[config.mk]
export PLATFORM = asap7
export DESIGN_NAME = piso_tx_ctrl
export DESIGN_NICKNAME = d
export VERILOG_FILES = /design/src/rtl/piso_tx_ctrl.sv
export SDC_FILE = /design/constraint.sdc
export NUM_CORES = 1
export LEC_CHECK = 0
export BUFFER_PORTS_ARGS = -buffer_cell BUFx4_ASAP7_75t_R
export CAP_MARGIN = 5
export CORE_AREA = 2 2 6.1 6.3
export CORNER = BC
export CTS_CLUSTER_DIAMETER = 40
export DETAILED_ROUTE_END_ITERATION = 7
export DIE_AREA = 0 0 8.1 8.3
export MAX_ROUTING_LAYER = M5
export PLACE_DENSITY = 0.7
export SYNTH_ARGS = -nofsm -noshare
export SYNTH_HDL_FRONTEND = slang
export SYNTH_SLANG_ARGS = --single-unit
export TNS_END_PERCENT = 20
[constraint.sdc]
# times in ps, capacitances in fF
create_clock -name clk -period 200 [get_ports clk]
set_clock_uncertainty 5 [all_clocks]
set_input_delay 10 -clock clk [delete_from_list [all_inputs] [get_ports clk]]
set_output_delay 10 -clock clk [all_outputs]
set_load 5 [all_outputs]
[src/rtl/piso_tx_ctrl.sv]
// piso_tx_ctrl
//   Sequencing controller around a WIDTH-bit parallel-in/serial-out shift
//   register. It accepts parallel words over a valid/ready handshake, shifts
//   each word out LSB first at the pace set by ser_ready, and flags the first
//   and last bit of every frame. After each frame it holds off the producer
//   for GAP_CYCLES idle cycles. With GAP_CYCLES == 0, frames run back-to-back
//   with no gap between them.
//
// Ports
//   clk        rising-edge clock
//   reset_n    synchronous, active-low reset
//   in_valid   producer has a word on in_data
//   in_data    parallel word, sampled only on accept
//   in_ready   controller can accept a word this cycle
//   ser_ready  downstream consumes the current bit this cycle
//   ser_out    current serial bit
//   ser_valid  ser_out holds a valid frame bit
//   ser_first  current bit is bit 0 of the frame
//   ser_last   current bit is bit WIDTH-1 of the frame
//   busy       controller is not idle
//   done       one-cycle pulse after the last bit is consumed
//   abort      synchronous frame cancel
module piso_tx_ctrl #(
  parameter int WIDTH      = 4,
  parameter int GAP_CYCLES = 1
) (
  input  logic             clk,
  input  logic             reset_n,
  input  logic             in_valid,
  input  logic [WIDTH-1:0] in_data,
  output logic             in_ready,
  input  logic             ser_ready,
  output logic             ser_out,
  output logic             ser_valid,
  output logic             ser_first,
  output logic             ser_last,
  output logic             busy,
  output logic             done,
  input  logic             abort
);

  localparam int CW = $clog2(WIDTH);
  // A zero-width gap counter is illegal, so the back-to-back build keeps one
  // unused bit.
  localparam int GW = (GAP_CYCLES > 0) ? $clog2(GAP_CYCLES + 1) : 1;
  localparam bit BACK_TO_BACK = (GAP_CYCLES == 0);
  localparam logic [CW-1:0] LAST_IDX = CW'(WIDTH - 1);
  localparam logic [GW-1:0] GAP_LOAD = GW'(GAP_CYCLES);

  typedef enum logic [1:0] {
    IDLE  = 2'd0,
    SHIFT = 2'd1,
    GAP   = 2'd2
  } state_t;

  state_t          state;
  logic [WIDTH-1:0] sreg;
  logic [CW-1:0]    cnt;
  logic [GW-1:0]    gap_cnt;
  logic             done_q;

  logic last_bit;
  logic frame_end;
  logic accept;

  assign last_bit  = (state == SHIFT) && (cnt == LAST_IDX);
  assign frame_end = last_bit && ser_ready;

  // NOTE: in_ready is a pure combinational decode with every term always
  // assigned, so no latch is inferred. It is gated by reset_n and abort
  // because neither condition may accept a word.
  assign in_ready = reset_n && !abort &&
                    ((state == IDLE) || (BACK_TO_BACK && frame_end));
  assign accept   = in_valid && in_ready;

  // NOTE: all state updates use non-blocking assignments. Every register
  // therefore sees the pre-edge values of the others, which matches the
  // hardware.
  always_ff @(posedge clk) begin
    if (!reset_n) begin
      state   <= IDLE;
      sreg    <= '0;
      cnt     <= '0;
      gap_cnt <= '0;
      done_q  <= 1'b0;
    end else if (abort) begin
      // abort outranks ser_ready and in_valid; the frame is dropped silently
      state   <= IDLE;
      sreg    <= '0;
      cnt     <= '0;
      gap_cnt <= '0;
      done_q  <= 1'b0;
    end else begin
      done_q <= 1'b0;
      unique case (state)
        IDLE: begin
          if (accept) begin
            sreg  <= in_data;
            cnt   <= '0;
            state <= SHIFT;
          end
        end
        SHIFT: begin
          if (ser_ready) begin
            if (cnt == LAST_IDX) begin
              done_q <= 1'b1;
              cnt    <= '0;
              if (accept) begin
                // back-to-back: the next word follows with no bubble
                sreg  <= in_data;
                state <= SHIFT;
              end else if (!BACK_TO_BACK) begin
                sreg    <= '0;
                gap_cnt <= GAP_LOAD;
                state   <= GAP;
              end else begin
                sreg  <= '0;
                state <= IDLE;
              end
            end else begin
              sreg <= {1'b0, sreg[WIDTH-1:1]};
              cnt  <= cnt + CW'(1);
            end
          end
        end
        GAP: begin
          if (gap_cnt <= GW'(1)) begin
            gap_cnt <= '0;
            state   <= IDLE;
          end else begin
            gap_cnt <= gap_cnt - GW'(1);
          end
        end
        default: state <= IDLE;
      endcase
    end
  end

  // Outputs decode registered state only; no input reaches them.
  assign ser_valid = (state == SHIFT);
  assign ser_out   = ser_valid && sreg[0];
  assign ser_first = ser_valid && (cnt == '0);
  assign ser_last  = last_bit;
  assign busy      = (state != IDLE);
  assign done      = done_q;

endmodule
Word-level counts from Yosys, hierarchy flattened
Index checks and enable logic that the tools add are counted. W data, S select, Z words.

RAM bits: 0. Bits in latches: 0. Memories: 0. Bits in read-only memories: 0. Register bits after elaboration: 9. Output and inout port bits: 7.

Shift-type cells: 0. Multipliers: 0. Reductions and logical operators: 15. Multiplexer cells: 15. Div/mod/pow operators: 0. $lt $le $gt $ge: 0. $add $sub $neg: 1. Eq/ne operators: 5. Bitwise gates (word level): 3.

Operators with widths (number): $mux W4 (4); $mux W2 (7); $pmux W2 S2 (2); $pmux W4 S2 (1); $logic_and A1 B1 Y1 (6); $reduce_and A3 Y1 (2); $logic_not A2 Y1 (2); $ne A2 B2 Y1 const B (2); $reduce_bool A2 Y1 (2); $reduce_or A4 Y1 (1); $not A1 Y1 (3); $add A2 B1 Y2 const B (1); $eq A2 B1 Y1 const B (1); $eq A2 B2 Y1 const B (1); $ne A2 B1 Y1 const B (1); $reduce_or A2 Y1 (1); $logic_not A1 Y1 (1); $mux W1 (1).

Logic depth before layout (Yosys ltp)
Gate-level depths: netlist (run 1).

Depth after elaboration: 8. Gate-level depth with buffers: 5. Gate-level depth less buffers: 5.

Least setup slack after synthesis (run 1)
OpenSTA, ideal clock, no wires.

Path type: register -> register. Start: reg state[0]. End: reg sreg[0]. Cell stages (with the launch flop): 5. Required time: 179.8 ps. Setup slack: 49.4 ps. Arrival time: 130.4 ps. Buffers on the path: 0. Clock period less this slack: 150.6 ps. Cells stage by stage: DFFHQNx1 AND2x2 AO32x1 NAND2x1 OA211x2.

Longest elaborated chain between the ends: 7.

RTL lines: start: declaration (line 56) `state_t state;`; start signal: assignment (line 81) `state <= IDLE;`; start signal: assignment (line 88) `state <= IDLE;`; start signal: assignment (line 100) `state <= SHIFT;`; $logic_not A2 Y1 (line 73, 95); $logic_and A1 B1 Y1 (line 72) `assign in_ready = reset_n && !abort &&`; $logic_and A1 B1 Y1 (line 74) `assign accept = in_valid && in_ready;`; $mux W4 (line 108) `if (accept) begin`; $mux W4 (line 105) `if (cnt == LAST_IDX) begin`; $mux W4 (line 104) `if (ser_ready) begin`; $pmux W4 S2 (line 95) `unique case (state)`; end signal: assignment (line 98) `sreg <= in_data;`; end signal: assignment (line 110) `sreg <= in_data;`; end signal: assignment (line 121) `sreg <= {1'b0, sreg[WIDTH-1:1]};`; end: declaration (line 57) `logic [WIDTH-1:0] sreg;`.

Parallel ways exist; a longest one is shown, timed or not. The select of a mux whose other input is x is not followed. A chain may end at the register's enable or synchronous reset.

Worst setup path in the final report (run 1)
Start: reg state[0]. End: out ser_first.

Longest elaborated chain between the ends: 2.

RTL lines: $eq A2 B1 Y1 (line 140) `assign ser_valid = (state == SHIFT);`; $logic_and A1 B1 Y1 (line 142) `assign ser_first = ser_valid && (cnt == '0);`; end: declaration (line 35) `output logic ser_first,`.

Every way passes these cells.

==> flow_summary_export.csv, run 1 <==
group,metric,value,unit
layout,ff_latch_area,2.62,µm²
layout,final_nets,87,
worst_setup_path,reg2reg_slack,49,ps
layout,fillers,88,
synth,yosysSeqAreaShare,36.0,%
global_routing,grt_pass1_vias,585,
drt,viasPerCell,5.65,
min_path,hold_start,"in_data[3]",
placement,port_buffers,15,
synth,synth.area.top_cells,"DFFHQNx1, AND3x1, OA211x2",
global_routing,m3_usage,5.20,%
floorplanning,core,16.2,µm²
timing,rsz0062_at_grt,"no",
power_and_ir_drop,p_leak,5.94,nW
timing,slew_headroom,85.7,%
global_routing,grt_overflow,0,
floorplanning,dieArea,67.2,µm²
floorplanning,die_h,8.30,µm
drt,wl_per_cell,1.49,µm
floorplanning,start_util,45.0,%
clocking,cts.sinks,9,
synth,ys_warn_count,1,
drt,drt-m2-wl,58,µm
drt,route.m4.wl,11,µm
timing,final_hold_viol_count,0,
floorplanning,die_w,8.10,µm
clocking,clock_path_buffers,2,
power_and_ir_drop,ir_worst_vdd,0.00445,V
layout,diodes,0,
global_routing,grt_start_max_net_pins,11,
placement,routabilityCongestion,0.567,
min_path,min_path_cells,3,
worst_setup_path,critPathArrivalTime,170,ps
layout,drive_gt1_share,45.5,%
synth,yosysMostFrequentCell,"DFFHQNx1",
min_path,hold-path-endpoint,"sreg[3]$_SDFFE_PP0P_",
global_routing,busiest_layer,"M2",
synth,synth_common_cells,"DFFHQNx1, AND3x1, INVx1",
outcome,status,"complete, no violations",
global_routing,grt_use_total,3.99,%
clocking,post_cts_resize_count,0,
layout,final_core_util,61.8,%
clocking,cts_root_buffer,"BUFx2",
placement,dpl.cell_count,101,
clocking,cts_buffers,3,
worst_setup_path,cp_max_fo,7,
synth,synth_nets,66,
drt,ant_nets,0,
drt,drtPass1Iterations,2,
worst_setup_path,reg2reg_from,"state[0]$_SDFFE_PP0P_",
drt,wl_m3,68,µm
drt,wl,159,µm
worst_setup_path,critical_path_class,"register to output pin",
synth,avgSynthCellArea,0.128,µm²
timing,fin_tns_setup,0,ps
clocking,cts_hold_buf,2,
synth,async_flop_share,0,%
clocking,cts_tree,"built",
synth,synthFlopType,"DFFHQNx1",
timing,max_freq,5400,MHz
timing,report.final.slew_viol_count,0,
clocking,path_clk_slew,14,ps
synth,ys_types,20,
clocking,cts_setup_buffers,0,
worst_setup_path,reg2regPathDepth,4,
layout,multiInputGateArea,3.99,µm²
placement,dpl.hpwl,127,µm
worst_setup_path,endpoint_kind,"output pin",
drt,vias,605,
job,cap_violations,0,
worst_setup_path,rr_endpoint,"sreg[2]$_SDFFE_PP0P_",
timing,worstMarginPinSlew,45.9,ps
synth,synth_top_area_cell,"DFFHQNx1",
synth,synth_top_area_share,36.0,%
drt,drt_iter0_markers,26,
clocking,clk_latency,28,ps
synth,synthCells,57,
global_routing,m4_usage,1.08,%
synth,ys_seq_elements,9,
worst_setup_path,worstPathRequired,185,ps
synth,netlist_area,7.29,µm²
layout,instances_no_fill,107,
power_and_ir_drop,power_density,15700,nW/µm²
floorplanning,row_count,15,
timing,setup_viol,0,
global_routing,grtUsagem2,5.82,%
min_path,hp-class,"primary input to register",
timing,fin_crit_sh,92.6,%
global_routing,grt_pass1_wl,256,µm
worst_setup_path,startpoint_type,"register",
drt,drc,0,
floorplanning,ios,16,
clocking,htree_levels,1,
timing,period_minus_slack,185,ps
layout,syn_to_final_growth,37.2,%
## cell usage in the layout (no fill, tap or decap), drive strengths merged
master	Yosys	final
AOI211	2	2
AO21	5	5
NAND2	4	4
AND2	3	3
DFFHQN	9	9
AO32	2	2
BUF	2	22
INV	9	9
OA21	2	2
AND5	2	2
NOR2	1	1
AND3	9	9
OA211	4	4
AO22	3	3
## final cells by class
cell class | count | share of cell area (%)
Sequential cell | 9 | 26.2
Timing Repair Buffer | 18 | 17.6
Multi-Input combinational cell | 37 | 39.9
Clock buffer | 4 | 2.92
Tap cell | 30 | 8.75
Inverter | 9 | 4.52
## power breakdown
group	internal (mW)	switching [mW]	total [mW]
combinational	0.0182	0.0153	0.0334
clock	0.0265	0.0245	0.0510
sequential	0.0705	0.00171	0.0722
total	0.115	0.0415	0.157
## worst max-delay path by stage
| stage | startpoint | end | slack [ps] | cells past startpoint |
|---|---|---|---|---|
| global placement | state[0]$_SDFFE_PP0P_ | sreg[2]$_SDFFE_PP0P_ | 46 | 4 |
| floorplan | state[0]$_SDFFE_PP0P_ | sreg[0]$_SDFFE_PP0P_ | 49 | 4 |
| global route | state[0]$_SDFFE_PP0P_ | ser_first | 11 | 5 |
| detailed placement | state[0]$_SDFFE_PP0P_ | sreg[0]$_SDFFE_PP0P_ | 45 | 4 |
| CTS | state[0]$_SDFFE_PP0P_ | ser_first | 15 | 5 |
| finish | state[0]$_SDFFE_PP0P_ | ser_first | 15 | 5 |
## per-layer routing
layer	up-vias	share of wire (%)
M7	-	0
M6	0	0
M5	0	13
M4	13	6.9
M3	32	43
M2	315	36
M1	245	-
## registers in the layout, indices dropped and copies added (netlist names)
name   cells
state      2
cnt        2
sreg       4
done       1
## through the flow
step / area, µm² / setup slack [ps] / hold slack (ps) / total power [mW]
finish: 10.0 / 14.9 / 5.62 / 0.157
global route: 10.0 / 10.6 / 4.46 / 0.161
CTS: 10.0 / 15.0 / 5.75 / 0.156
detailed placement: 9.56 / 45.2 / 26.7 / 0.107
global placement: 9.56 / 46.4 / 26.5 / 0.107
floorplan: 7.29 / 49.4 / 7.63 / 0.0961
## cells by family (layout without fill, tap and decap cells)
group | after synthesis | count (layout) | synth area share, %
AO/OA/AOI/OAI | 18 | 18 | 28.8
buffers and inverters | 11 | 31 | 9.20
flip-flops | 9 | 9 | 36.0
AND/OR/NAND/NOR | 19 | 19 | 26.0
## worst max-delay path, cell delays in order (launching register included)
cell and delay [ps]:
DFFHQNx1 54, INVx4 14, NAND2x1 15, INVx2 16, AND3x1 19, BUFx4 21
Power figures use the tool's default switching activity.
==> run 2: changes to the inputs <==
--- a/config.mk
+++ b/config.mk
@@ -7,13 +7,13 @@
 export LEC_CHECK = 0
 export BUFFER_PORTS_ARGS = -buffer_cell BUFx4_ASAP7_75t_R
 export CAP_MARGIN = 5
-export CORE_AREA = 2 2 6.1 6.3
+export CORE_MARGIN = 2
+export CORE_UTILIZATION = 40
 export CORNER = BC
 export CTS_CLUSTER_DIAMETER = 40
 export DETAILED_ROUTE_END_ITERATION = 7
-export DIE_AREA = 0 0 8.1 8.3
+export GPL_ROUTABILITY_DRIVEN = 0
 export MAX_ROUTING_LAYER = M5
-export PLACE_DENSITY = 0.7
 export SYNTH_ARGS = -nofsm -noshare
 export SYNTH_HDL_FRONTEND = slang
 export SYNTH_SLANG_ARGS = --single-unit
==> run 2 against run 1 <==
Compared with the run above: via count decreased by 4.5%; power about the same; largest cell class unchanged; final cell count unchanged; die area increased by 1.7%; worst setup slack improved by 1.1 ps; highest routed layer unchanged; critical path type unchanged.
==> flow_summary_export.csv, run 2 (synthesis results as in run 1) <==
group,metric,value,unit
worst_setup_path,critical_path_class,"register to output pin",
timing,fin_crit_sh,92.0,%
drt,drt_iter0_markers,42,
drt,vias,578,
layout,final_core_util,58.6,%
global_routing,grt_pass1_vias,620,
timing,final_hold_viol_count,0,
power_and_ir_drop,seqPwrFrac,46.1,%
clocking,clk_latency,28,ps
floorplanning,ios,16,
min_path,hp-class,"primary input to register",
global_routing,grt_pass1_wl,260,µm
worst_setup_path,startpoint_type,"register",
drt,wl_per_cell,1.42,µm
worst_setup_path,cp_max_fo,7,
timing,max_freq,5430,MHz
power_and_ir_drop,combinationalPowerShare,21.3,%
floorplanning,dieArea,68.4,µm²
layout,top_regs,"sreg (4), cnt (2), state (2)",
global_routing,m3_usage,5.08,%
floorplanning,die_h,8.27,µm
min_path,hold-path-endpoint,"sreg[3]$_SDFFE_PP0P_",
clocking,cts_tree,"built",
clocking,cts_setup_buffers,0,
worst_setup_path,worstPathRequired,185,ps
clocking,clock_path_buffers,2,
timing,period_minus_slack,184,ps
drt,drtPass1Iterations,2,
min_path,min_path_cells,3,
timing,report.final.slew_viol_count,0,
global_routing,grt_overflow,0,
placement,port_buffers,15,
clocking,cts.sinks,9,
timing,rsz0062_at_grt,"no",
global_routing,busiest_layer,"M2",
timing,slew_headroom,86.1,%
worst_setup_path,cpMaxStageDelayCell,"DFFHQNx1",
layout,drive_gt1_share,45.5,%
layout,largest-register,"sreg",
worst_setup_path,critPathArrivalTime,169,ps
min_path,hold_start,"in_data[3]",
timing,worstMarginPinSlew,44.4,ps
drt,wl,152,µm
power_and_ir_drop,swShare,26.4,%
global_routing,m4_usage,2.00,%
power_and_ir_drop,ir_worst_vdd,0.00374,V
layout,final_nets,87,
drt,drc,0,
layout,diodes,0,
worst_setup_path,reg2reg_from,"state[0]$_SDFFE_PP0P_",
floorplanning,die_w,8.27,µm
job,cap_violations,0,
timing,setup_viol,0,
global_routing,grt_use_total,3.93,%
worst_setup_path,endpoint_kind,"output pin",
floorplanning,start_util,42.7,%
layout,layout_common_cells,"BUFx4, DFFHQNx1, AND3x1",
power_and_ir_drop,p_sw,41.4,µW
floorplanning,row_count,15,
layout,syn_to_final_growth,37.2,%
drt,ant_nets,0,
power_and_ir_drop,p_int,115,µW
power_and_ir_drop,power_density,15600,nW/µm²
power_and_ir_drop,p_clk_share,32.6,%
layout,largest_reg_flops,4,
timing,fin_tns_setup,0,ps
global_routing,grtUsagem2,5.74,%
placement,dpl.hpwl,125,µm
outcome,status,"complete, no violations",
power_and_ir_drop,p_leak,5.94,nW
clocking,cts_root_buffer,"BUFx2",
worst_setup_path,rr_endpoint,"sreg[2]$_SDFFE_PP0P_",
clocking,cts_buffers,3,
global_routing,grt_start_max_net_pins,11,
layout,final_common_cell,"BUFx4",
worst_setup_path,crit_path_cell_trace,"INVx4 -> NAND2x1 -> INVx2 -> AND3x1 -> BUFx4",
worst_setup_path,max_stage_delay,54,ps
worst_setup_path,reg2regPathDepth,4,
drt,viasPerCell,5.40,
clocking,path_clk_slew,14,ps
clocking,htree_levels,1,
floorplanning,core,17.1,µm²
worst_setup_path,reg2reg_slack,47,ps
==> run 2: cell counts in the layout (fill, tap and decap cells not counted) <==
Identical to the previous run, type by type.
==> run 2: worst max-delay path by stage <==
| stage | start | to | slack, ps |
|---|---|---|---|
| after global placement | state[0]$_SDFFE_PP0P_ | sreg[0]$_SDFFE_PP0P_ | 45 |
| after global routing | state[0]$_SDFFE_PP0P_ | ser_first | 8 |
| final | state[0]$_SDFFE_PP0P_ | ser_first | 16 |
| after detailed placement | state[0]$_SDFFE_PP0P_ | sreg[2]$_SDFFE_PP0P_ | 44 |
| after CTS | state[0]$_SDFFE_PP0P_ | ser_first | 15 |
| after floorplan | state[0]$_SDFFE_PP0P_ | sreg[0]$_SDFFE_PP0P_ | 49 |
==> run 2: layout make-up <==
type	count	area (µm²)
Clock buffer	4	0.292
Fill cell	95	7.06
Inverter	9	0.452
Multi-Input combinational cell	37	3.99
Sequential cell	9	2.62
Tap cell	30	0.875
Timing Repair Buffer	18	1.76
==> run 2: metal layers <==
metal	routed length [µm]	part of all wire (%)	vias up
M1	-	-	245
M2	58	38	293
M3	60	39	26
M4	13	8.6	14
M5	19	13	0
M6	0	0	0
M7	0	0	-
==> run 2: power groups by stage <==
stage | combinational [mW] | clock, mW | sequential, mW
global route | 0.0349 | 0.0552 | 0.0721
global placement | 0.0327 | 0 | 0.0743
finish | 0.0333 | 0.0511 | 0.0721
CTS | 0.0336 | 0.0515 | 0.0721
detailed placement | 0.0326 | 0 | 0.0743
floorplan | 0.0219 | 0 | 0.0742
==> run 2: per-stage QoR <==
step	worst slack (ps)	hold slack (ps)	cells	power [mW]	area, µm²
after detailed placement	44.1	26.9	101	0.107	9.56
after CTS	15.4	5.91	107	0.157	10.0
after global routing	7.67	5.14	107	0.162	10.0
after global placement	45.1	26.9	101	0.107	9.56
after floorplan	49.4	7.63	57	0.0961	7.29
final	16.0	6.08	107	0.156	10.0
==> run 2: critical path, delay by kind of cell, from the launching register on <==
kind                   cells  cell delay [ps]
buffers and inverters      3               51
flip-flops                 1               54
AND/OR/NAND/NOR            2               34
==> run 2: what timing repair did <==
| item | 4_1_cts | 5_1_grt |
|---|---|---|
| gates resized for setup | 0 | 0 |
| endpoints found under the hold margin | 3 | 0 |
| hold buffers | 2 | 0 |
==> run 3: changes to the inputs <==
--- a/config.mk
+++ b/config.mk
@@ -7,6 +7,7 @@
 export LEC_CHECK = 0
 export BUFFER_PORTS_ARGS = -buffer_cell BUFx4_ASAP7_75t_R
 export CAP_MARGIN = 5
+export CORE_ASPECT_RATIO = 0.9
 export CORE_MARGIN = 2
 export CORE_UTILIZATION = 40
 export CORNER = BC
==> run 3 against run 2 <==
Compared with the run above: via count up 3.1%; combinational power about the same; die area about the same; final area down 0.58%; sequential power about the same; clock power about the same; power up 0.18%; non-clock buffer count unchanged; wire length up 6.6%; sequential cell count unchanged; register-to-register slack about the same; clock-buffer cell count unchanged; critical path type unchanged; largest power group unchanged.
==> flow_summary_export.csv, run 3 (synthesis results as in run 1) <==
group,metric,value,unit
job,cap_violations,0,
clocking,clk_latency,29,ps
power_and_ir_drop,p_int,115,µW
timing,fin_crit_sh,91.8,%
clocking,post_cts_resize_count,0,
timing,fin_tns_setup,0,ps
worst_setup_path,cpMaxStageDelayCell,"DFFHQNx1",
drt,vias,596,
global_routing,grt_pass1_wl,257,µm
power_and_ir_drop,ir_worst_vdd,0.00280,V
global_routing,m3_usage,5.31,%
worst_setup_path,crit_path_cell_trace,"INVx4 -> NAND2x1 -> INVx2 -> AND3x1 -> BUFx4",
global_routing,grt_use_total,3.97,%
min_path,hold-path-endpoint,"sreg[3]$_SDFFE_PP0P_",
drt,drc,0,
clocking,cts_setup_buffers,0,
power_and_ir_drop,p_clk_share,32.6,%
worst_setup_path,reg2reg_from,"state[0]$_SDFFE_PP0P_",
placement,port_buffers,15,
clocking,cts.sinks,9,
timing,period_minus_slack,184,ps
worst_setup_path,startpoint_type,"register",
worst_setup_path,reg2reg_slack,49,ps
timing,slew_headroom,86.1,%
worst_setup_path,reg2regPathDepth,4,
global_routing,grt_start_max_net_pins,11,
floorplanning,ios,16,
layout,largest-register,"sreg",
global_routing,grtUsagem2,6.10,%
layout,top_regs,"sreg (4), cnt (2), state (2)",
clocking,cts_root_buffer,"BUFx2",
global_routing,busiest_layer,"M2",
power_and_ir_drop,combinationalPowerShare,21.4,%
timing,rsz0062_at_grt,"no",
power_and_ir_drop,p_leak,5.94,nW
layout,largest_reg_flops,4,
timing,final_hold_viol_count,0,
clocking,path_clk_slew,14,ps
floorplanning,core,16.7,µm²
clocking,cts_tree,"built",
worst_setup_path,critical_path_class,"register to output pin",
drt,wl_per_cell,1.54,µm
clocking,htree_levels,1,
layout,fin_area,9.94,µm²
global_routing,grt_overflow,0,
timing,report.final.slew_viol_count,0,
worst_setup_path,rr_endpoint,"sreg[2]$_SDFFE_PP0P_",
power_and_ir_drop,seqPwrFrac,46.0,%
timing,worstMarginPinSlew,44.5,ps
layout,syn_to_final_growth,36.4,%
layout,fillers,95,
floorplanning,start_util,43.6,%
worst_setup_path,worstPathRequired,185,ps
layout,drive_gt1_share,45.5,%
layout,final_common_cell,"BUFx4",
power_and_ir_drop,swShare,26.6,%
timing,setup_viol,0,
worst_setup_path,cp_max_fo,7,
outcome,status,"complete, no violations",
layout,diodes,0,
clocking,cts_hold_buf,2,
floorplanning,row_count,14,
clocking,clock_path_buffers,2,
placement,dpl.hpwl,126,µm
power_and_ir_drop,power_density,15800,nW/µm²
drt,drt_iter0_markers,6,
clocking,cts_buffers,3,
drt,wl,162,µm
global_routing,m4_usage,1.86,%
layout,multiInputGateArea,3.99,µm²
worst_setup_path,critPathArrivalTime,169,ps
worst_setup_path,max_stage_delay,53,ps
worst_setup_path,critPathBufInv,3,
layout,ff_latch_area,2.62,µm²
worst_setup_path,cpLargestDelayFamily,"flip-flops",
power_and_ir_drop,p_sw,41.6,µW
min_path,hp-class,"primary input to register",
layout,final_nets,87,
floorplanning,die_w,8.50,µm
power_and_ir_drop,p_total,157,µW
floorplanning,dieArea,68.4,µm²
drt,drtPass1Iterations,2,
global_routing,grt_pass1_vias,565,
placement,place_area,9.51,µm²
drt,ant_nets,0,
drt,viasPerCell,5.68,
min_path,hold_start,"in_data[3]",
worst_setup_path,endpoint_kind,"output pin",
timing,max_freq,5450,MHz
layout,layout_common_cells,"BUFx4, DFFHQNx1, AND3x1",
floorplanning,die_h,8.05,µm
min_path,min_path_cells,3,
==> run 3: cell counts in the layout (fill, tap and decap cells not counted) <==
No cell type changed its count.
==> run 3: area by class of cell <==
cell class | instances | share of cell area [%]
clock buffer | 4 | 2.93
inverter | 9 | 4.55
multi-input combinational | 37 | 40.2
sequential | 9 | 26.4
tap | 28 | 8.21
timing repair buffer | 18 | 17.7
==> run 3: how the worst max path moves through the flow <==
stage | startpoint | to | slack (ps) | cells past startpoint
floorplan | state[0]$_SDFFE_PP0P_ | sreg[0]$_SDFFE_PP0P_ | 49 | 4
global placement | state[0]$_SDFFE_PP0P_ | sreg[2]$_SDFFE_PP0P_ | 46 | 4
detailed placement | state[0]$_SDFFE_PP0P_ | sreg[0]$_SDFFE_PP0P_ | 44 | 4
CTS | state[0]$_SDFFE_PP0P_ | ser_first | 16 | 5
global route | state[0]$_SDFFE_PP0P_ | ser_first | 10 | 5
finish | state[0]$_SDFFE_PP0P_ | ser_first | 16 | 5
==> run 3: metal layers <==
| metal | wire (µm) | vias up |
|---|---|---|
| M1 | - | 245 |
| M2 | 61 | 307 |
| M3 | 74 | 29 |
| M4 | 12 | 15 |
| M5 | 13 | 0 |
| M6 | 0 | 0 |
| M7 | 0 | - |
==> run 3: worst min-delay path, cell delays in order <==
cell    delay (ps)
BUFx4           15
AND3x1          10
OA21x2          16
==> run 3: stage by stage <==
stage	instances	setup WS, ps	util (%)	hold WS (ps)
6_report	105	16.4	59.4	5.67
5_1_grt	105	9.56	59.4	4.17
4_1_cts	105	16.2	59.4	4.86
3_5_place_dp	99	44.4	56.8	26.6
3_3_place_gp	99	45.8	56.8	26.5
2_1_floorplan	57	49.4	-	7.63
==> run 3: power groups by stage <==
stage / registers [mW] / logic, mW / clock network (mW)
after floorplan: 0.0742 / 0.0219 / 0
after global placement: 0.0743 / 0.0327 / 0
after detailed placement: 0.0743 / 0.0327 / 0
after CTS: 0.0721 / 0.0336 / 0.0522
after global routing: 0.0721 / 0.0348 / 0.0551
final: 0.0722 / 0.0335 / 0.0511
